$ cat config.mk
export PLATFORM = asap7
export DESIGN_NAME = interlacer
export DESIGN_NICKNAME = d
export VERILOG_FILES = /design/src/rtl/interlacer_pkg.sv /design/src/rtl/interlacer_avst_out_reg.sv /design/src/rtl/interlacer.sv
export SDC_FILE = /design/constraint.sdc
export NUM_CORES = 1
export LEC_CHECK = 0
export ABC_AREA = 0
export BUFFER_PORTS_ARGS = -buffer_cell BUFx2_ASAP7_75t_R
export CAP_MARGIN = 30
export CORE_MARGIN = 1.5
export CORE_UTILIZATION = 66
export CORNER = WC
export DETAILED_ROUTE_END_ITERATION = 10
export PLACE_DENSITY = 0.85
export SKIP_CTS_REPAIR_TIMING = 1
export SLEW_MARGIN = 10
export SYNTH_ARGS = -nofsm -noshare
export SYNTH_HDL_FRONTEND = slang
export SYNTH_HIERARCHICAL = 1
export SYNTH_MINIMUM_KEEP_SIZE = 0
export SYNTH_SLANG_ARGS = --single-unit
$ cat constraint.sdc
# times in ps, capacitances in fF
create_clock -name clock -period 1080 [get_ports clock]
set_input_delay 54 -clock clock [delete_from_list [all_inputs] [get_ports clock]]
set_output_delay 54 -clock clock [all_outputs]
set_load 5 [all_outputs]
$ cat src/rtl/interlacer_pkg.sv
// Shared types and constants for the progressive-to-interlaced converter.
package interlacer_pkg;

  typedef enum logic [2:0] {
    IDLE,
    DISCARD,
    CTRL,
    VHDR,
    PASS,
    FLUSH,
    PAD
  } state_t;

  typedef enum logic {
    F0 = 1'b0,
    F1 = 1'b1
  } field_t;

  localparam logic [3:0] CTRL_TYPE  = 4'hF;
  localparam logic [3:0] VIDEO_TYPE = 4'h0;
  localparam logic [3:0] ILACE_F0   = 4'b1000;
  localparam logic [3:0] ILACE_F1   = 4'b1100;
  localparam logic [3:0] LAST_CTRL_BEAT = 4'd9;

  // Nibble carried by each beat of the regenerated control packet.
  function automatic logic [3:0] ctrl_nibble(input logic [3:0]  beat,
                                             input logic [15:0] width,
                                             input logic [15:0] lines,
                                             input field_t      field);
    case (beat)
      4'd0:    return CTRL_TYPE;
      4'd1:    return width[15:12];
      4'd2:    return width[11:8];
      4'd3:    return width[7:4];
      4'd4:    return width[3:0];
      4'd5:    return lines[15:12];
      4'd6:    return lines[11:8];
      4'd7:    return lines[7:4];
      4'd8:    return lines[3:0];
      default: return (field == F1) ? ILACE_F1 : ILACE_F0;
    endcase
  endfunction

endpackage

$ cat src/rtl/interlacer_avst_out_reg.sv
// Single-stage Avalon-ST source register: loads when empty or draining, holds while stalled.
module avst_out_reg #(
  parameter int DATA_WIDTH = 8
) (
  input  logic                  clock,
  input  logic                  reset,
  input  logic                  load,
  input  logic [DATA_WIDTH-1:0] load_data,
  input  logic                  load_sop,
  input  logic                  load_eop,
  output logic                  can_load,
  input  logic                  dout_ready,
  output logic [DATA_WIDTH-1:0] dout_data,
  output logic                  dout_valid,
  output logic                  dout_sop,
  output logic                  dout_eop
);

  assign can_load = dout_ready || !dout_valid;

  always_ff @(posedge clock or negedge reset) begin
    if (!reset) begin
      dout_valid <= 1'b0;
      dout_data  <= '0;
      dout_sop   <= 1'b0;
      dout_eop   <= 1'b0;
    end else if (can_load) begin
      dout_valid <= load;
      if (load) begin
        dout_data <= load_data;
        dout_sop  <= load_sop;
        dout_eop  <= load_eop;
      end
    end
  end

endmodule

$ cat src/rtl/interlacer.sv
// Progressive frame in, alternating F0/F1 fields out, each with a regenerated control packet.
// Optional INTERLACER_STATS_EN adds fields_out and short_frames counters.
module interlacer
  import interlacer_pkg::*;
#(
  parameter int SYMBOLS_PER_BEAT = 1,
  parameter int BITS_PER_SYMBOL  = 8,
  parameter int WIDTH            = 640,
  parameter int HEIGHT           = 480,
  localparam int DATA_WIDTH      = SYMBOLS_PER_BEAT * BITS_PER_SYMBOL
) (
  input  logic                  clock,
  input  logic                  reset,
  input  logic [DATA_WIDTH-1:0] din_data,
  input  logic                  din_valid,
  output logic                  din_ready,
  input  logic                  din_startofpacket,
  input  logic                  din_endofpacket,
  output logic [DATA_WIDTH-1:0] dout_data,
  output logic                  dout_valid,
  input  logic                  dout_ready,
  output logic                  dout_startofpacket,
  output logic                  dout_endofpacket
`ifdef INTERLACER_STATS_EN
  ,
  output logic [15:0]           fields_out,
  output logic [15:0]           short_frames
`endif
);

  localparam logic [15:0] LAST_COL   = 16'(WIDTH - 1);
  localparam logic [15:0] HALF_LINES = 16'(HEIGHT / 2);

  state_t                state, next_state;
  field_t                field;
  logic [3:0]            beat;
  logic [15:0]           col, row;
  logic                  kept, last_kept, can_load, din_ready_int, din_accept;
  logic                  load, load_sop, load_eop;
  logic [DATA_WIDTH-1:0] load_data;
  logic                  advance, skip_row, field_done;

  assign kept       = (row[0] == field);
  assign last_kept  = kept && (col == LAST_COL) &&
                      (row == ((field == F1) ? 16'(HEIGHT - 1) : 16'(HEIGHT - 2)));
  // Reset gates ready directly so the sink stalls in the same cycle reset is asserted.
  assign din_ready  = reset && din_ready_int;
  assign din_accept = din_valid && din_ready_int;

  always_ff @(posedge clock or negedge reset) begin
    if (!reset) state <= IDLE;
    else        state <= next_state;
  end

  always_comb begin
    next_state = state;
    case (state)
      IDLE:
        if (din_valid && din_startofpacket) begin
          if (din_data[3:0] == VIDEO_TYPE) next_state = CTRL;
          else if (!din_endofpacket)       next_state = DISCARD;
        end
      DISCARD, FLUSH:
        if (din_valid && din_endofpacket) next_state = IDLE;
      CTRL:
        if (can_load && beat == LAST_CTRL_BEAT) next_state = VHDR;
      VHDR:
        if (can_load) next_state = PASS;
      PASS:
        if (din_valid && din_startofpacket) next_state = PAD;
        else if (din_accept) begin
          if (last_kept)            next_state = din_endofpacket ? IDLE : FLUSH;
          else if (din_endofpacket) next_state = PAD;
        end
      PAD:
        if (can_load && last_kept) next_state = IDLE;
      default: next_state = IDLE;
    endcase
  end

  always_comb begin
    din_ready_int = 1'b0;
    load          = 1'b0;
    load_data     = '0;
    load_sop      = 1'b0;
    load_eop      = 1'b0;
    case (state)
      IDLE, DISCARD, FLUSH: din_ready_int = 1'b1;
      CTRL: begin
        load      = can_load;
        load_data = DATA_WIDTH'(ctrl_nibble(beat, 16'(WIDTH), HALF_LINES, field));
        load_sop  = (beat == 4'd0);
        load_eop  = (beat == LAST_CTRL_BEAT);
      end
      VHDR: begin
        load      = can_load;
        load_data = DATA_WIDTH'(VIDEO_TYPE);
        load_sop  = 1'b1;
      end
      // A new sop is left unconsumed so IDLE can pick it up after padding.
      PASS: begin
        if (din_valid && din_startofpacket) din_ready_int = 1'b0;
        else if (kept)                      din_ready_int = can_load;
        else                                din_ready_int = 1'b1;
        load      = din_valid && !din_startofpacket && kept && can_load;
        load_data = din_data;
        load_eop  = last_kept;
      end
      PAD: begin
        load     = can_load && kept;
        load_eop = last_kept;
      end
      default: ;
    endcase
  end

  assign advance    = ((state == PASS) && din_accept) || ((state == PAD) && kept && can_load);
  assign skip_row   = (state == PAD) && !kept;
  assign field_done = ((state == PASS) && din_accept && last_kept && din_endofpacket) ||
                      ((state == FLUSH) && din_valid && din_endofpacket) ||
                      ((state == PAD) && can_load && last_kept);

  always_ff @(posedge clock or negedge reset) begin
    if (!reset) begin
      field <= F0;
      beat  <= '0;
      col   <= '0;
      row   <= '0;
    end else begin
      if (field_done) field <= (field == F0) ? F1 : F0;
      if (state == CTRL && can_load) beat <= (beat == LAST_CTRL_BEAT) ? 4'd0 : beat + 4'd1;
      if (state == VHDR) begin
        col <= '0;
        row <= '0;
      end else if (skip_row) begin
        col <= '0;
        row <= row + 16'd1;
      end else if (advance) begin
        if (col == LAST_COL) begin
          col <= '0;
          row <= row + 16'd1;
        end else begin
          col <= col + 16'd1;
        end
      end
    end
  end

`ifdef INTERLACER_STATS_EN
  logic pad_entry;
  assign pad_entry = (state != PAD) && (next_state == PAD);

  always_ff @(posedge clock or negedge reset) begin
    if (!reset) begin
      fields_out   <= '0;
      short_frames <= '0;
    end else begin
      if (field_done) fields_out <= fields_out + 16'd1;
      if (pad_entry && short_frames != 16'hFFFF) short_frames <= short_frames + 16'd1;
    end
  end
`endif

  avst_out_reg #(.DATA_WIDTH(DATA_WIDTH)) u_out_reg (
    .clock      (clock),
    .reset      (reset),
    .load       (load),
    .load_data  (load_data),
    .load_sop   (load_sop),
    .load_eop   (load_eop),
    .can_load   (can_load),
    .dout_ready (dout_ready),
    .dout_data  (dout_data),
    .dout_valid (dout_valid),
    .dout_sop   (dout_startofpacket),
    .dout_eop   (dout_endofpacket)
  );

endmodule

==> results of run 1 <==
[how the worst max path moves through the flow]
stage / startpoint / slack, ps / end
3_5_place_dp: u_out_reg/dout_valid / 466 / row[1]
6_report: u_out_reg/dout_valid / 451 / row[1]
2_1_floorplan: u_out_reg/dout_valid / 556 / row[5]
5_1_grt: u_out_reg/dout_valid / 438 / row[5]
4_1_cts: u_out_reg/dout_valid / 458 / row[1]
3_3_place_gp: u_out_reg/dout_valid / 481 / row[1]
[worst min-delay path, stage by stage]
cell               delay (ps)
BUFx2_ASAP7_75t_R          19
BUFx2_ASAP7_75t_R          23
BUFx5_ASAP7_75t_R          70
[registers in the layout, summed over array words and instances (netlist names)]
register              cells
row                      16
col                      16
state                     3
u_out_reg/dout_sop        1
field                     1
u_out_reg/dout_data       8
u_out_reg/dout_eop        1
u_out_reg/dout_valid      1
beat                      4
[layer usage]
layer / GRT usage, % / vias up / wire (um)
M7: 0 / - / 0
M2: 17.8 / 1966 / 318
M5: 1.94 / 0 / 30
M3: 16.3 / 224 / 439
M4: 1.41 / 26 / 76
M6: 0 / 0 / 0
M1: - / 1324 / -
[where the power goes]
| group | total [mW] | leakage [nW] | internal (mW) | switching [mW] |
|---|---|---|---|---|
| Combinational | 0.0939 | 436 | 0.0415 | 0.0520 |
| Clock | 0.0219 | 11.8 | 0.00771 | 0.0142 |
| Sequential | 0.0604 | 102 | 0.0449 | 0.0154 |
| Total | 0.176 | 550 | 0.0941 | 0.0815 |
[per-stage QoR]
step	hold WS [ps]	power, mW	std cells	util, %	area, um^2
after floorplan	25.8	0.150	404	-	50.9
after global placement	84.8	0.153	471	73.5	52.5
after detailed placement	87.2	0.154	471	73.5	52.5
after CTS	2.64	0.176	479	74.6	53.2
after global routing	19.2	0.183	480	74.7	53.3
final	20.8	0.176	480	74.7	53.3
[synth_stat cells (3+ instances only)]
| cell | n | area, um^2 |
|---|---|---|
| AND3x1_ASAP7_75t_R | 19 | 1.66 |
| DFFASRHQNx1_ASAP7_75t_R | 51 | 19.3 |
| OAI22x1_ASAP7_75t_R | 6 | 0.875 |
| AND2x2_ASAP7_75t_R | 15 | 1.31 |
| XNOR2x2_ASAP7_75t_R | 3 | 0.481 |
| OR3x1_ASAP7_75t_R | 26 | 2.27 |
| AO21x1_ASAP7_75t_R | 26 | 2.27 |
| AO32x1_ASAP7_75t_R | 5 | 0.583 |
| AO21x2_ASAP7_75t_R | 10 | 1.02 |
| BUFx2_ASAP7_75t_R | 13 | 0.948 |
| BUFx6f_ASAP7_75t_R | 6 | 0.875 |
| OR2x2_ASAP7_75t_R | 10 | 0.875 |
| OA21x2_ASAP7_75t_R | 19 | 1.94 |
| INVx1_ASAP7_75t_R | 32 | 1.40 |
| XOR2x2_ASAP7_75t_R | 4 | 0.642 |
| AND4x1_ASAP7_75t_R | 7 | 0.714 |
| NOR2x1_ASAP7_75t_R | 11 | 0.962 |
| NAND2x1_ASAP7_75t_R | 21 | 1.84 |
| OA211x2_ASAP7_75t_R | 14 | 1.63 |
| OAI21x1_ASAP7_75t_R | 19 | 2.22 |
| AOI21x1_ASAP7_75t_R | 5 | 0.583 |
| OR4x1_ASAP7_75t_R | 8 | 0.816 |
[final cells by class]
| cell class | count | area share, % |
|---|---|---|
| flip-flops and latches | 51 | 36.3 |
| repair buffers | 27 | 3.77 |
| multi-input cells | 248 | 48.2 |
| clock inverters | 2 | 0.328 |
| well taps | 62 | 3.39 |
| clock buffers | 6 | 1.07 |
| tie cells | 51 | 4.18 |
| inverters | 33 | 2.76 |
[cells by family (layout without fill, tap and decap cells)]
kind of cell / after synthesis / after routing / synth area share, %
flip-flops: 51 / 51 / 39.6
XOR/XNOR: 8 / 8 / 2.66
AO/OA/AOI/OAI: 111 / 111 / 25.3
AND/OR/NAND/NOR: 129 / 129 / 24.7
other: 2 / 51 / 0.179
buffers and inverters: 54 / 68 / 7.47
==> run summary, run 1 <==
======================================================================================================
Headroom to the max-slew limit ..........................................................        29.8%
Endpoint of the lowest-slack register-to-register path ..................................       row[1]
Commonest non-fill, non-tap cells in the layout ......................................... 51 x DFFASRHQNx1_ASAP7_75t_R, 51 x TIEHIx1_ASAP7_75t_R, 32 x INVx1_ASAP7_75t_R
Setup Viol. Count Final .................................................................            0
Slowest cell on the critical path ....................................................... DFFASRHQNx1_ASAP7_75t_R
Final wirelength ........................................................................       865 um
Final GP Congestion .....................................................................        0.546
Synth Area per Inst .....................................................................   0.137 um^2
Startpoint kind of the worst setup timing path ..........................................    flip-flop
Min Tclk post-route .....................................................................       629 ps
Half-perimeter wire length of the detailed placement result .............................       645 um
Largest delay share family, worst path .................................................. simple AND/OR/NAND/NOR gates
Number of standard cells after synthesis ................................................          355
Vias in the first global route ..........................................................         3209
Clock insertion delay at the later pin of the skew report ...............................        86 ps
Peak per-stage delay on the critical path ...............................................       159 ps
Register-to-register setup slack ........................................................       451 ps
Least-Margin Pin Slew ...................................................................       225 ps
Wire length of the first global-routing pass ............................................      1430 um
Status .................................................................................. finished, final reports clean
Largest buffer count on any clock path ..................................................            2
Total number of cells along the worst setup path ........................................            7
Synth cell types ........................................................................           42
Netlist area before placement ...........................................................    48.8 um^2
CTS tree ................................................................................         done
Worst min-delay path class .............................................................. primary input to async pin
Maximum fanout encountered on the critical timing path ..................................           19
Multi-input combinational cell area .....................................................    25.7 um^2
Maximum resistive drop on vdd ...........................................................    0.00109 V
Most common flop cell mapped by yosys ................................................... DFFASRHQNx1_ASAP7_75t_R
DR DRC count ............................................................................            0
Setup_tns ...............................................................................         0 ps
Worst reg2reg startpoint ................................................................ u_out_reg/dout_valid
Num Clock Sinks .........................................................................           51
Mean number of vias per cell ............................................................         7.38
Share of the yosys chip area belonging to registers .....................................        39.6%
Area taken by flip-flops and latches ....................................................    19.3 um^2
Core Area ...............................................................................    71.4 um^2
Total routing resource utilization after global routing .................................        7.73%
Final number of max-transition violations ...............................................            0
Clock transition at the register clock pins on the worst setup and hold paths after CTS .        70 ps
Yosys Warn Count ........................................................................           33
Number of max-cap violations ............................................................            0
Worst setup slack after placement .......................................................       466 ps
Async set-reset flop share out of synthesis .............................................         100%
Clock buffers created by TritonCTS ......................................................            5
Initial Utilization .....................................................................        68.3%
Number of storage elements in the synthesis netlist .....................................           51
Post-synthesis to final-layout area growth ..............................................        9.29%
Nets ....................................................................................          431
Horizontal die dimension ................................................................      11.6 um
Maximum number of pins on one net before global-route repair ............................           53
Layout fillers ..........................................................................          375
Total vias in the final route ...........................................................         3540
Proportion of layout cells with a drive suffix above 1 ..................................        28.5%
Maximum clock frequency .................................................................     1590 MHz
Endpoint kind of the worst setup timing path ............................................    flip-flop
Final clock period utilization by the worst path ........................................        58.2%
Num rows ................................................................................           31
Mean routed wirelength per cell .........................................................      1.80 um
Count of nets left with antenna violations after detail routing .........................            0
I/O Buffers .............................................................................           25
Remaining global-route overflow .........................................................            0
Number of H-tree levels .................................................................            2
First-pass DRT Iterations ...............................................................            3
Full die area ...........................................................................     134 um^2
Category of the most critical setup path ................................................ flip-flop to flip-flop
Ant. Diodes .............................................................................            0
Required time reported for the critical path endpoint ...................................      1141 ps
Number of top-level design ports ........................................................           26
Max Clock Skew ..........................................................................      10.9 ps
CP Buf/Inv Count ........................................................................            1
PwrDens ................................................................................. 3300 nW/um^2
LEAKAGE .................................................................................       550 nW
Floorplan die height ....................................................................      11.6 um
Setup repair after global routing missed its margin .....................................           no
Final number of hold-violating endpoints ................................................            0
Signal arrival time at the worst endpoint ...............................................       690 ps
Sequence of cells on the critical path .................................................. OR2x2, INVx1, AND2x4, OA31x2, AO21x1, OR3x1, AND3x1
Worst setup margin ......................................................................       451 ps
Length in cells of the worst reg-to-reg path ............................................            7
Number of violations reported at the end of detailed-routing iteration 0 ................          146
Cell at the root of the clock tree ...................................................... BUFx2_ASAP7_75t_R
======================================================================================================
(Power assumes the default switching activity.)
==> run 2: changes to the inputs <==
--- a/config.mk
+++ b/config.mk
@@ -9,10 +9,10 @@
 export BUFFER_PORTS_ARGS = -buffer_cell BUFx2_ASAP7_75t_R
 export CAP_MARGIN = 30
 export CORE_MARGIN = 1.5
-export CORE_UTILIZATION = 66
+export CORE_UTILIZATION = 61
 export CORNER = WC
 export DETAILED_ROUTE_END_ITERATION = 10
-export PLACE_DENSITY = 0.85
+export PLACE_DENSITY = 0.79
 export SKIP_CTS_REPAIR_TIMING = 1
 export SLEW_MARGIN = 10
 export SYNTH_ARGS = -nofsm -noshare
==> constraint.sdc (replaced) <==
# times in ps, capacitances in fF
create_clock -name clock -period 590 [get_ports clock]
set_input_delay 29.5 -clock clock [delete_from_list [all_inputs] [get_ports clock]]
set_output_delay 29.5 -clock clock [all_outputs]
set_load 5 [all_outputs]
==> run 2 against run 1 <==
Sequential power up 65%. Final cell count up 2.1%. Register-to-register slack worse by 410 ps. Highest routed layer unchanged. Total power up 85%. Design area up 1.1%. Critical path depth unchanged.
==> run summary, run 2 (synthesized netlist as in run 1, its figures left out) <==
======================================================================================================
Worst min-delay path class .............................................................. primary input to async pin
Num rows ................................................................................           32
Final clock period utilization by the worst path ........................................        92.4%
Routed length on M4 .....................................................................        80 um
Post-synthesis to final-layout area growth ..............................................        10.5%
Register-to-register setup slack ........................................................        45 ps
Endpoint of the lowest-slack register-to-register path ..................................       col[4]
Setup repair after global routing missed its margin .....................................           no
Initial Utilization .....................................................................        63.4%
Largest buffer count on any clock path ..................................................            2
Largest registers ....................................................................... col (16), row (16), u_out_reg/dout_data (8)
Maximum number of pins on one net before global-route repair ............................           33
I/O Buffers .............................................................................           25
Final GP Congestion .....................................................................        0.548
Number of max-cap violations ............................................................            0
Ant. Diodes .............................................................................            0
Total vias in the final route ...........................................................         3488
Min Tclk post-route .....................................................................       545 ps
Max Clock Skew ..........................................................................      11.4 ps
Endpoint kind of the worst setup timing path ............................................    flip-flop
Clock insertion delay at the later pin of the skew report ...............................        88 ps
Full die area ...........................................................................     143 um^2
Cell at the root of the clock tree ...................................................... BUFx2_ASAP7_75t_R
Maximum fanout encountered on the critical timing path ..................................           12
Signal arrival time at the worst endpoint ...............................................       606 ps
Vias in the first global route ..........................................................         3205
Status .................................................................................. finished, final reports clean
Dpl cells ...............................................................................          480
Number of H-tree levels .................................................................            2
Final wirelength ........................................................................       884 um
Total routing resource utilization after global routing .................................        7.66%
Half-perimeter wire length of the detailed placement result .............................       665 um
Number of top-level design ports ........................................................           26
Wire length of the first global-routing pass ............................................      1450 um
PwrDens ................................................................................. 6060 nW/um^2
Remaining global-route overflow .........................................................            0
Category of the most critical setup path ................................................ flip-flop to flip-flop
Proportion of layout cells with a drive suffix above 1 ..................................        29.8%
Routed wire length on M3 ................................................................       449 um
Clock buffers created by TritonCTS ......................................................            5
Setup_tns ...............................................................................         0 ps
Horizontal die dimension ................................................................      11.9 um
Num Clock Sinks .........................................................................           51
Commonest non-fill, non-tap cells in the layout ......................................... 51 x DFFASRHQNx1_ASAP7_75t_R, 51 x TIEHIx1_ASAP7_75t_R, 41 x BUFx2_ASAP7_75t_R
Final number of max-transition violations ...............................................            0
Least-Margin Pin Slew ...................................................................       199 ps
Non-filler instance count after layout ..................................................          490
Mean number of vias per cell ............................................................         7.12
M2 wire length ..........................................................................       323 um
Maximum resistive drop on vdd ...........................................................    0.00175 V
Startpoint kind of the worst setup timing path ..........................................    flip-flop
Floorplan die height ....................................................................      11.9 um
Final number of hold-violating endpoints ................................................            0
Mean routed wirelength per cell .........................................................      1.80 um
Core Area ...............................................................................    77.0 um^2
Headroom to the max-slew limit ..........................................................        37.8%
LEAKAGE .................................................................................       556 nW
Required time reported for the critical path endpoint ...................................       651 ps
Number of violations reported at the end of detailed-routing iteration 0 ................          128
CTS tree ................................................................................         done
Maximum clock frequency .................................................................     1830 MHz
First-pass DRT Iterations ...............................................................            4
Clock transition at the register clock pins on the worst setup and hold paths after CTS .        69 ps
Nets ....................................................................................          439
Length in cells of the worst reg-to-reg path ............................................            7
Count of nets left with antenna violations after detail routing .........................            0
DR DRC count ............................................................................            0
Setup Viol. Count Final .................................................................            0
Worst reg2reg startpoint ................................................................ u_out_reg/dout_valid
======================================================================================================
## run 2: cell types whose count changed in the layout (fill, tap and decap cells not counted), sizes merged
cell,delta
BUF,+9
INV,-1
## run 2: where the power goes
part | internal [mW] | switching, mW | total, mW | leakage [nW]
clock | 0.0145 | 0.0252 | 0.0397 | 11.3
combinational | 0.0791 | 0.108 | 0.188 | 443
sequential | 0.0818 | 0.0174 | 0.0994 | 102
## run 2: worst max path at each step
stage	start	to	slack, ps	cells after the start
final	u_out_reg/dout_valid	col[4]	45	7
after detailed placement	u_out_reg/dout_valid	col[4]	54	7
after CTS	u_out_reg/dout_valid	col[4]	43	7
after global routing	u_out_reg/dout_valid	col[4]	26	7
after floorplan	u_out_reg/dout_valid	row[5]	66	10
after global placement	u_out_reg/dout_valid	col[4]	64	7
## run 2: layer usage
layer	track usage (%)	part of all wire, %
M3	15.7	51
M2	18.1	37
M6	0	0
M4	1.55	9.0
M5	1.95	3.4
M7	0	0
## run 2: layout make-up
| class | instances | area [um^2] |
|---|---|---|
| Multi-Input combinational cell | 248 | 25.7 |
| Fill cell | 428 | 23.1 |
| Sequential cell | 51 | 19.3 |
| Timing Repair Buffer | 35 | 2.55 |
| Tie cell | 51 | 2.23 |
| Tap cell | 64 | 1.87 |
| Inverter | 33 | 1.47 |
| Clock buffer | 7 | 0.642 |
| Clock inverter | 1 | 0.0875 |
## run 2: critical path: stages, from the launching register on
cell and delay (ps):
DFFASRHQNx1_ASAP7_75t_R 106, OR2x2_ASAP7_75t_R 54, INVx1_ASAP7_75t_R 47, AND2x4_ASAP7_75t_R 39, OA31x2_ASAP7_75t_R 66, AO21x1_ASAP7_75t_R 90, BUFx2_ASAP7_75t_R 73, AND3x1_ASAP7_75t_R 44
## run 2: metrics by stage
stage	utilization, %	power, mW	area, um^2	setup slack (ps)	hold WS [ps]
6_report	70.0	0.327	53.9	44.8	6.44
4_1_cts	69.8	0.325	53.8	43.3	-29.0
5_1_grt	70.0	0.339	53.9	26.4	5.23
3_3_place_gp	68.9	0.284	53.0	63.7	77.8
3_5_place_dp	68.9	0.287	53.0	54.3	78.8
2_1_floorplan	-	0.274	50.9	66.4	1.25
